### config.mk
export PLATFORM = ihp-sg13g2
export DESIGN_NAME = sdram_avs_bridge
export DESIGN_NICKNAME = d
export VERILOG_FILES = /design/src/rtl/sdram_avs_bridge.sv
export SDC_FILE = /design/constraint.sdc
export NUM_CORES = 1
export LEC_CHECK = 0
export BUFFER_PORTS_ARGS = -buffer_cell sg13g2_buf_2
export CAP_MARGIN = 20
export CORE_AREA = 30 30 263 173
export CTS_CLUSTER_SIZE = 6
export DETAILED_ROUTE_END_ITERATION = 8
export DIE_AREA = 0 0 293 203
export PLACE_DENSITY = 0.78
export RECOVER_POWER = 100
export SLEW_MARGIN = 40
export SYNTH_ARGS = -nofsm -noshare
export SYNTH_HDL_FRONTEND = slang
export SYNTH_SLANG_ARGS = --single-unit
### constraint.sdc
create_clock -name clk -period 1.7 [get_ports clk]
set_clock_uncertainty 0.05 [all_clocks]
set_input_delay 0 -clock clk [delete_from_list [all_inputs] [get_ports clk]]
set_output_delay 0 -clock clk [all_outputs]
set_load 0.03 [all_outputs]
### src/rtl/sdram_avs_bridge.sv
// -----------------------------------------------------------------------------
// sdram_avs_bridge
//   Avalon-MM slave front end of the SDRAM controller. Accepted Avalon
//   transfers are queued in a small request FIFO and presented to the SDRAM
//   access engine on a valid/ready channel. Reads are counted from acceptance
//   until their engine response returns, and responses are replayed to Avalon
//   as in-order readdatavalid pulses one clock after the engine delivers them.
//
// Ports
//   clk, reset            clock, synchronous active-high reset
//   avs_*                 Avalon-MM slave (pipelined reads, waitrequest stall)
//   bus_req_*             request channel to the access engine (head of FIFO)
//   bus_resp_*            single-cycle read responses from the engine
//   err_flag              sticky protocol error (read+write together, or a
//                         response with no read outstanding)
// -----------------------------------------------------------------------------
module sdram_avs_bridge #(
   parameter int AVS_DW     = 16,
   parameter int AVS_AW     = 25,
   parameter int FIFO_DEPTH = 4,
   parameter int MAX_RD     = 4
) (
   input  logic                  clk,
   input  logic                  reset,
   input  logic                  avs_read,
   input  logic                  avs_write,
   input  logic [AVS_AW-1:0]     avs_address,
   input  logic [AVS_DW-1:0]     avs_writedata,
   input  logic [AVS_DW/8-1:0]   avs_byteenable,
   output logic                  avs_waitrequest,
   output logic [AVS_DW-1:0]     avs_readdata,
   output logic                  avs_readdatavalid,
   output logic                  bus_req_valid,
   input  logic                  bus_req_ready,
   output logic                  bus_req_write,
   output logic [AVS_AW-1:0]     bus_req_address,
   output logic [AVS_DW-1:0]     bus_req_writedata,
   output logic [AVS_DW/8-1:0]   bus_req_byteenable,
   input  logic                  bus_resp_valid,
   input  logic [AVS_DW-1:0]     bus_resp_readdata,
   output logic                  err_flag
);

   localparam int AVS_BYTE = AVS_DW / 8;
   localparam int PTR_W    = $clog2(FIFO_DEPTH);
   localparam int ENTRY_W  = 1 + AVS_AW + AVS_DW + AVS_BYTE;

   localparam logic [PTR_W:0] FULL_COUNT = (PTR_W + 1)'(FIFO_DEPTH);
   localparam logic [7:0]     RD_LIMIT   = 8'(MAX_RD);
   localparam logic [PTR_W-1:0] PTR_ONE  = PTR_W'(1);

   // Request storage: {write, address, writedata, byteenable}.
   logic [ENTRY_W-1:0] mem_q [FIFO_DEPTH];

   logic [PTR_W-1:0] wr_ptr_q, wr_ptr_d;
   logic [PTR_W-1:0] rd_ptr_q, rd_ptr_d;
   logic [PTR_W:0]   count_q, count_d;
   logic [7:0]       rd_outstanding_q, rd_outstanding_d;
   logic             err_flag_q, err_flag_d;
   logic             readdatavalid_q, readdatavalid_d;
   logic [AVS_DW-1:0] readdata_q, readdata_d;

   logic fifo_full, fifo_empty;
   logic avs_accept, rd_accept, fifo_pop, resp_ok;

   assign fifo_full  = (count_q == FULL_COUNT);
   assign fifo_empty = (count_q == '0);

   // A write never waits on the read limit; only a pure read does.
   assign avs_waitrequest = reset | fifo_full |
                            (avs_read & ~avs_write & (rd_outstanding_q == RD_LIMIT));

   assign avs_accept = (avs_read | avs_write) & ~avs_waitrequest;
   // Read+write together is queued as a write only, so it is not counted.
   assign rd_accept  = avs_accept & avs_read & ~avs_write;
   assign fifo_pop   = bus_req_valid & bus_req_ready;
   assign resp_ok    = bus_resp_valid & (rd_outstanding_q != 8'd0);

   // Head entry drives the engine directly; it cannot change while valid and
   // not ready because only a pop moves rd_ptr.
   assign bus_req_valid = ~fifo_empty;
   assign {bus_req_write, bus_req_address, bus_req_writedata, bus_req_byteenable} =
          mem_q[rd_ptr_q];

   assign avs_readdatavalid = readdatavalid_q;
   assign avs_readdata      = readdata_q;
   assign err_flag          = err_flag_q;

   always_comb begin
      // NOTE: every variable gets a default before any conditional update so
      // that no path leaves it unassigned and no latch is inferred.
      wr_ptr_d         = wr_ptr_q;
      rd_ptr_d         = rd_ptr_q;
      count_d          = count_q;
      rd_outstanding_d = rd_outstanding_q;
      err_flag_d       = err_flag_q;
      readdatavalid_d  = resp_ok;
      readdata_d       = readdata_q;

      if (avs_accept) wr_ptr_d = wr_ptr_q + PTR_ONE;
      if (fifo_pop)   rd_ptr_d = rd_ptr_q + PTR_ONE;

      case ({avs_accept, fifo_pop})
         2'b10:   count_d = count_q + 1'b1;
         2'b01:   count_d = count_q - 1'b1;
         default: count_d = count_q;
      endcase

      case ({rd_accept, resp_ok})
         2'b10:   rd_outstanding_d = rd_outstanding_q + 8'd1;
         2'b01:   rd_outstanding_d = rd_outstanding_q - 8'd1;
         default: rd_outstanding_d = rd_outstanding_q;
      endcase

      if (resp_ok) readdata_d = bus_resp_readdata;

      if ((avs_accept & avs_read & avs_write) |
          (bus_resp_valid & (rd_outstanding_q == 8'd0)))
         err_flag_d = 1'b1;
   end

   // NOTE: sequential state uses non-blocking assignments so every flop
   // samples its _d value from before the edge, independent of block order.
   always_ff @(posedge clk) begin
      if (reset) begin
         wr_ptr_q         <= '0;
         rd_ptr_q         <= '0;
         count_q          <= '0;
         rd_outstanding_q <= 8'd0;
         err_flag_q       <= 1'b0;
         readdatavalid_q  <= 1'b0;
         readdata_q       <= '0;
      end else begin
         wr_ptr_q         <= wr_ptr_d;
         rd_ptr_q         <= rd_ptr_d;
         count_q          <= count_d;
         rd_outstanding_q <= rd_outstanding_d;
         err_flag_q       <= err_flag_d;
         readdatavalid_q  <= readdatavalid_d;
         readdata_q       <= readdata_d;
      end
   end

   // NOTE: the storage array is deliberately not reset; an entry is only
   // read after it has been written, and the count alone defines validity.
   always_ff @(posedge clk) begin
      if (avs_accept)
         mem_q[wr_ptr_q] <= {avs_write, avs_address, avs_writedata, avs_byteenable};
   end

endmodule

==> impl_metrics.yaml, run 1 <==
pwr:
  p_per_area_nw_per_um2: 845
  ir_drop_mv: 8.86
  power.leakage_nw: 796
critical_path:
  max_stage_delay_ns: 0.35
  cp_common_cell: "buf_1"
  criticalPathCategory: "reg2out"
  start_kind: "flop"
  path_cells: "buf_1, buf_2, mux4_1, buf_1"
  critical_path_arrival_ns: 1.53
  cp_max_fo: 8
  slowest_stage: "dfrbpq_1"
  crit_path_end_kind: "primary output"
  critPathRequiredTime_ns: 1.65
place:
  dpl.hpwl_microns: 23000
  dp_slack_ns: 0.0990
  gp_congestion: 0.515
  port_buffers: 128
drt:
  dr.pass1.iters: 4
  via_count: 5970
  drt-initial-drc-count: 168
  vias_per_cell: 5.42
  antenna_left: 0
  drc: 0
  finalWirelength_microns: 31400
  wl_per_cell_microns: 28.5
cells_and_area:
  area_growth_pct: 29.6
  nets: 1163
  drive_gt1_share_pct: 14.3
  final_cell_mix: "dfrbpq_1, tiehi, mux2_1, buf_2, buf_1"
  antenna-diode-count: 0
clock_tree:
  clock_path_buffers: 3
  clk_latency_ns: 0.29
  clk_pin_slew_ns: 0.02
  cts_inserted_buffers: 45
  htreeDepth: 3
  cts.sink_count: 211
  cts-root-buf: "buf_8"
  cts_tree: "built"
die:
  die_w_microns: 293
  core_sq_um: 32500
  num_io_pins: 129
  die_h_microns: 203
  die_area_sq_um: 59500
  nWellTaps: 0
  fp-row-count: 37
  initial_utilization_pct: 54.4
status:
  status: "complete, no violations"
logic_synthesis:
  syn_area_sq_um: 17700
  syn_avg_cell_area_sq_um: 28.1
  synth_seq_area_share_pct: 58.4
  synth_cell_types: 32
  syn_inst: 629
  synth_ff_type: "dfrbpq_1"
  ys_seq_elements: 211
  ys_warn_count: 1
timing:
  period_needed_ns: 1.58
  rsz0062_at_grt: "no"
  max_clock_freq_mhz: 634
  finalCritPeriodShare_pct: 92.7
  finalMaxSlewViolations: 0
  setup_ws_ns: 0.124
  setup_viol: 0
  tightest_slew_ns: 0.369
  drv_fanout: 0
  hold_violations: 0
  fin_tns_setup_ns: 0
  max_slew_margin_pct: 85.3
global_route:
  grt_usage_pct: 6.95
  antenna_found_initial: 0
  grt_overflow: 0
  grt_pass1_wl_microns: 48400
  grt_pass1_vias: 6777
  grt_max_degree: 9
worst_hold_path:
  hold_class: "in2reg"
job:
  cap_violations: 0
[critical path, delay by kind of cell, from the launching register on]
kind,cells,cell delay (ns)
buf+inv,3,0.61
flops,1,0.35
mux,1,0.28
[cells by family after synthesis]
kind of cell    Yosys count  synth area share, %
compound gates           31                 1.70
xor+xnor                 11                0.903
buf+inv                  50                 6.27
other cells               1               0.0410
simple gates            101                 4.72
flops                   211                 58.4
mux                     224                 27.9
[layer usage]
layer,global-route usage (%),vias up,wire length (microns)
Metal4,0.121,0,279
Metal2,16.3,2711,16800
Metal3,11.8,41,14300
Metal5,0,-,0
Metal1,-,3218,-
[cells in the mapped netlist, types with 4 or more instances]
master      n  area share [%]
nor2_1     28             1.1
a21oi_1    21             1.1
xor2_1      4            0.33
xnor2_1     7            0.57
nand2_1    40             1.6
o21ai_1     5            0.26
nor3_1      5            0.26
buf_1      17            0.70
mux2_1    180              18
mux4_1     44             9.5
inv_1       7            0.22
buf_16     18             4.6
nor2b_1     5            0.26
dfrbpq_1  211              58
buf_8       4            0.53
nand3_1     9            0.46
[report_power, final]
part           switching (mW)  internal, mW
combinational            1.84          2.07
sequential              0.697          9.33
clock                    1.64          3.79
total                    4.18          15.2
[timing repair]
action / in CTS / in global routing
endpoints found under the hold margin: 200 / 0
endpoints found under the setup margin: 0 / 24
setup buffers: 0 / 1
gates resized for setup: 0 / 2
hold buffers: 65 / 0
[metrics by stage]
step / hold slack, ns / instances / util, % / instance area [sq um] / power (mW)
2_1_floorplan: 0.0558 / 839 / - / 19200 / 12.9
3_3_place_gp: 0.122 / 985 / 61.4 / 19900 / 14.0
3_5_place_dp: 0.128 / 985 / 61.4 / 19900 / 14.1
4_1_cts: 0.170 / 1101 / 70.9 / 23000 / 19.6
5_1_grt: 0.187 / 1102 / 70.6 / 22900 / 20.1
6_report: 0.195 / 1102 / 70.6 / 22900 / 19.4
[state kept, by name, summed over array words and instances, names as in the netlist, named ones only]
| register | flops |
|---|---|
| avs_readdatavalid | 1 |
| wr_ptr_q | 2 |
| rd_ptr_q | 2 |
| avs_readdata | 16 |
| rd_outstanding_q | 8 |
| err_flag | 1 |
| count_q | 3 |
| mem_q | 176 |
[worst paths after layout]
kind | startpoint | slack (ns) | end | cells after the start
worst min register to register | mem_q[1][43] | 0.24 | mem_q[1][43] | 2
worst max register to register | count_q[0] | 0.14 | mem_q[1][8] | 7
worst min-delay path | reset | 0.20 | wr_ptr_q[0] | 3
worst max-delay path | flop | 0.12 | bus_req_writedata[15] | 4
[layout make-up]
cell class              instances  area, sq um
multi-input cells             367         6240
inverters                       9         56.2
tie cells                     211         1530
flip-flops and latches        211        10300
repair buffers                253         2720
clock inverters                 2         16.3
clock buffers                  49         2030
fillers                      1349         9570
(Power assumes the default switching activity.)
==> run 2: changes to the inputs <==
--- a/config.mk
+++ b/config.mk
@@ -12,7 +12,6 @@
 export DETAILED_ROUTE_END_ITERATION = 8
 export DIE_AREA = 0 0 293 203
 export PLACE_DENSITY = 0.78
-export RECOVER_POWER = 100
 export SLEW_MARGIN = 40
 export SYNTH_ARGS = -nofsm -noshare
 export SYNTH_HDL_FRONTEND = slang
==> impl_metrics.yaml, run 2 (synthesis results as in run 1) <==
cells_and_area:
  nets: 1163
  fin_util_pct: 71.0
  final_cell_mix: "dfrbpq_1, tiehi, mux2_1, buf_2, dlygate4sd3_1"
  area_growth_pct: 30.4
  drive_gt1_share_pct: 19.7
  design_area_sq_um: 23100
  largest_reg_flops: 176
  antenna-diode-count: 0
  max_flop_register: "mem_q"
die:
  num_io_pins: 129
  die_h_microns: 203
  die_w_microns: 293
  nWellTaps: 0
  die_area_sq_um: 59500
  core_sq_um: 32500
  fp-row-count: 37
  initial_utilization_pct: 54.4
critical_path:
  crit_path_end_kind: "flop"
  criticalPathCategory: "reg2reg"
  reg2reg_depth: 7
  critical_path_arrival_ns: 1.68
  critPathRequiredTime_ns: 1.82
  start_kind: "flop"
  cp_max_fo: 7
clock_tree:
  cts.sink_count: 211
  htreeDepth: 3
  cts_inserted_buffers: 45
  cts_tree: "built"
  clk_latency_ns: 0.29
  cts-root-buf: "buf_8"
  clk_pin_slew_ns: 0.02
  clock_path_buffers: 3
drt:
  wl_per_cell_microns: 28.6
  via_count: 5973
  drt-initial-drc-count: 171
  drc: 0
  dr.pass1.iters: 4
  vias_per_cell: 5.42
  antenna_left: 0
  finalWirelength_microns: 31500
pwr:
  p_total_mw: 19.5
  ir_drop_mv: 8.86
  power.leakage_nw: 797
  p_per_area_nw_per_um2: 846
timing:
  setup_viol: 0
  fin_tns_setup_ns: 0
  max_clock_freq_mhz: 641
  finalMaxSlewViolations: 0
  rsz0062_at_grt: "no"
  period_needed_ns: 1.56
  tightest_slew_ns: 0.365
  hold_violations: 0
  drv_fanout: 0
  setup_ws_ns: 0.140
  finalCritPeriodShare_pct: 91.8
  max_slew_margin_pct: 85.4
place:
  dpl.hpwl_microns: 23000
  place_area_sq_um: 19900
  gp_congestion: 0.515
  port_buffers: 128
  dp_slack_ns: 0.0990
global_route:
  grt_max_degree: 9
  grt_pass1_wl_microns: 48400
  grt_pass1_vias: 6777
  antenna_found_initial: 0
  grt_overflow: 0
  grt_usage_pct: 6.95
worst_hold_path:
  hold_depth: 3
  hold_class: "in2reg"
status:
  status: "complete, no violations"
job:
  cap_violations: 0
## run 2: cell count changes in the layout (fill, tap and decap cells not counted)
cell / delta
buf_4: +1
buf_8: +2
buf_1: -59
buf_2: +56
## run 2: per-stage QoR
step                hold WS [ns]  instances
floorplan                 0.0558        839
global placement           0.122        985
detailed placement         0.128        985
CTS                        0.170       1101
global route               0.187       1102
finish                     0.195       1102
## run 2: final timing paths
path / startpoint / to / slack (ns)
hold / removal: reset / wr_ptr_q[0] / 0.19
setup reg to reg: count_q[0] / mem_q[1][8] / 0.14
setup / recovery: count_q[0] / mem_q[1][8] / 0.14
hold reg to reg: mem_q[1][43] / mem_q[1][43] / 0.24
## run 2: report_power, final
part | total [mW] | switching [mW] | internal [mW]
clock network | 5.44 | 1.64 | 3.79
registers | 10.0 | 0.700 | 9.33
logic | 4.05 | 1.86 | 2.19
total | 19.5 | 4.20 | 15.3
## run 2: layer usage
metal / global-route usage, % / wire [microns] / up-vias
Metal1: - / - / 3214
Metal2: 16.3 / 17000 / 2721
Metal3: 11.8 / 14300 / 38
Metal4: 0.121 / 286 / 0
Metal5: 0 / 0 / -
## run 2: cell type report
| type | count | area (sq um) |
|---|---|---|
| clock inverter | 2 | 16.3 |
| timing repair buffer | 253 | 2860 |
| multi-input combinational | 367 | 6240 |
| clock buffer | 49 | 2030 |
| inverter | 9 | 56.2 |
| sequential | 211 | 10300 |
| fill | 1313 | 9430 |
| tie | 211 | 1530 |
## run 2: critical path, stage by stage (launching register included)
cell	delay (ns)
dfrbpq_1	0.22
nor2_1	0.10
a21oi_2	0.14
nand3_1	0.23
or3_2	0.30
buf_4	0.12
buf_1	0.12
mux2_1	0.15
## run 2: repair_timing
action	in CTS	in global routing
resized for setup	0	2
setup buffers	0	1
setup endpoints to repair	0	24
hold buffers	65	0
endpoints found under the hold margin	200	0
==> run 3: changes to the inputs <==
--- a/config.mk
+++ b/config.mk
@@ -5,12 +5,12 @@
 export SDC_FILE = /design/constraint.sdc
 export NUM_CORES = 1
 export LEC_CHECK = 0
+export ABC_AREA = 1
 export BUFFER_PORTS_ARGS = -buffer_cell sg13g2_buf_2
 export CAP_MARGIN = 20
-export CORE_AREA = 30 30 263 173
-export CTS_CLUSTER_SIZE = 6
+export CORE_AREA = 30 30 262 173
 export DETAILED_ROUTE_END_ITERATION = 8
-export DIE_AREA = 0 0 293 203
+export DIE_AREA = 0 0 292 203
 export PLACE_DENSITY = 0.78
 export SLEW_MARGIN = 40
 export SYNTH_ARGS = -nofsm -noshare
==> impl_metrics.yaml, run 3 <==
timing:
  max_clock_freq_mhz: 630
  tightest_slew_ns: 0.213
  finalCritPeriodShare_pct: 93.4
  max_slew_margin_pct: 91.5
  drv_fanout: 0
  period_needed_ns: 1.59
  finalMaxSlewViolations: 0
  setup_ws_ns: 0.112
  whs_ns: 0.0526
  hold_violations: 0
  rsz0062_at_grt: "yes"
  setup_viol: 0
clock_tree:
  cts-root-buf: "buf_8"
  cts.sink_count: 211
  clk_pin_slew_ns: 0.03
  clock_path_buffers: 3
  cts_inserted_buffers: 32
  cts_tree: "built"
  htreeDepth: 2
  clk_latency_ns: 0.29
global_route:
  antenna_found_initial: 0
  busiest_layer: "Metal2"
  metal2_usage_pct: 18.5
  grt_pass1_vias: 8772
  grt_max_degree: 9
  grt_overflow: 0
  grtUsagemetal4_pct: 0.0644
  grtUsagemetal3_pct: 13.4
  grt_pass1_wl_microns: 56900
  grt_usage_pct: 7.88
die:
  die_area_sq_um: 59300
  initial_utilization_pct: 54.4
  num_io_pins: 129
  die_w_microns: 292
  fp-row-count: 37
  die_h_microns: 203
  nWellTaps: 0
  core_sq_um: 32400
logic_synthesis:
  synth_most_common_cell: "nand2_1"
  netlist_top_cells_count: "nand2_1, dfrbpq_1, o21ai_1, a21oi_1, inv_1"
  ys_warn_count: 1
  synth_cell_types: 28
  syn_inst: 1084
  synth_top_area_share_pct: 58.7
  netlist_top_cells_area: "dfrbpq_1, nand2_1, o21ai_1, a21oi_1, a22oi_1"
  synth_ff_type: "dfrbpq_1"
  syn_avg_cell_area_sq_um: 16.2
  synth_seq_area_share_pct: 58.7
  syn_area_sq_um: 17600
  synth_top_area_cell: "dfrbpq_1"
  ys_seq_elements: 211
pwr:
  ir_drop_mv: 11.2
  power.internal_mw: 13.7
  p_per_area_nw_per_um2: 794
  switchingPower_mw: 4.83
  p_total_mw: 18.5
  p_sw_share_pct: 26.1
  power.leakage_nw: 731
  power.share.sequential_pct: 54.3
  combPwrFrac_pct: 23.6
  pwr-share-clk_pct: 22.1
cells_and_area:
  final_cell_mix: "nand2_1, tiehi, dfrbpq_1, o21ai_1, buf_2"
  fill_cells: 1463
  design_area_sq_um: 23300
  largest_reg_flops: 176
  fin_util_pct: 72.0
  final_common_cell: "nand2_1"
  register_area_sq_um: 10300
  nets: 1643
  area_growth_pct: 32.3
  antenna-diode-count: 0
  multi_input_area_sq_um: 6190
  max_flop_register: "mem_q"
  drive_gt1_share_pct: 14.4
place:
  dp_slack_ns: 0.0413
  gp_congestion: 0.529
  port_buffers: 128
  dpl.hpwl_microns: 27700
  place_area_sq_um: 20700
drt:
  drt-initial-drc-count: 387
  antenna_left: 0
  wl_per_cell_microns: 23.1
  dr.pass1.iters: 4
  drc: 0
  via_count: 8416
  vias_per_cell: 5.33
  finalWirelength_microns: 36500
critical_path:
  critical_path_arrival_ns: 1.71
  path_cells: "nor2_2, nand2_2, nor2b_2, nand2_2, nand4_1, nand2_2, inv_4, nand2_1, nand2_2, nand3_1, nand2_2, nand3_1, nand2_1, nand2_1, nand2_2, nor2b_2, nor2b_2"
  cp_max_fo: 6
  cp_top_family: "simple AND/OR/NAND/NOR gates"
  path_buf_inv: 1
  reg2reg_depth: 17
  timing.rr.start: "rd_outstanding_q[5]"
  crit_path_end_kind: "flop"
  start_kind: "flop"
  criticalPathCategory: "reg2reg"
  slowest_stage: "dfrbpq_2"
  max_stage_delay_ns: 0.21
  rr_endpoint: "rd_outstanding_q[7]"
  cp_common_cell: "nand2_2"
  critPathRequiredTime_ns: 1.82
  r2r_setup_slack_ns: 0.11
status:
  status: "complete, no violations"
worst_hold_path:
  hold_depth: 5
  whs_endpoint: "err_flag"
  hold_start: "avs_read"
  hold_class: "in2reg"
job:
  cap_violations: 0
==> run 3: worst min-delay path, cell delays in order <==
cell	delay (ns)
buf_2	0.07
inv_1	0.06
nor2_1	0.06
a22oi_1	0.09
a21oi_1	0.08
==> run 3: metal layers <==
metal / wire (microns) / vias up
Metal2: 19400 / 3739
Metal5: 0 / -
Metal1: - / 4548
Metal3: 16500 / 129
Metal4: 621 / 0
==> run 3: logic make-up (layout without fill, tap and decap cells) <==
family	after synthesis	in the layout	synth area share, %
XOR/XNOR	10	10	0.825
AND/OR/NAND/NOR	336	336	14.6
flip-flops	211	211	58.7
other	1	211	0.0412
buffers and inverters	156	440	6.22
AO/OA/AOI/OAI	370	370	19.6
==> run 3: timing repair <==
action	in CTS	in global routing
hold endpoints to repair	196	0
resized for setup	0	16
hold buffers	65	0
setup endpoints to repair	0	82
setup buffers	0	6
==> run 3: how the worst max path moves through the flow <==
stage	endpoint	slack, ns	startpoint	depth (start not counted)
global placement	rd_outstanding_q[7]	0.12	rd_outstanding_q[5]	16
detailed placement	rd_outstanding_q[7]	0.04	rd_outstanding_q[5]	16
finish	rd_outstanding_q[7]	0.11	rd_outstanding_q[5]	17
CTS	rd_outstanding_q[7]	0.02	rd_outstanding_q[5]	16
global route	rd_outstanding_q[7]	-0.06	rd_outstanding_q[5]	17
floorplan	rd_outstanding_q[7]	0.23	rd_outstanding_q[5]	19
==> run 3: final cells by class <==
type,count,area share [%]
flip-flops and latches,211,44.4
multi-input cells,716,26.6
repair buffers,327,14.4
tie cells,211,6.57
clock buffers,34,6.15
inverters,79,1.91
==> run 3: power groups by stage <==
stage	clock, mW	combinational, mW	sequential [mW]
after global placement	0	4.10	10.0
after floorplan	0	2.81	9.89
after CTS	4.12	4.34	10.0
after detailed placement	0	4.21	10.1
final	4.09	4.37	10.0
after global routing	4.28	4.85	10.2
==> run 3: stage by stage <==
stage,cells,setup TNS [ns]
floorplan,1294,0
global placement,1473,0
detailed placement,1473,0
CTS,1572,0
global route,1578,-0.0747
finish,1578,0
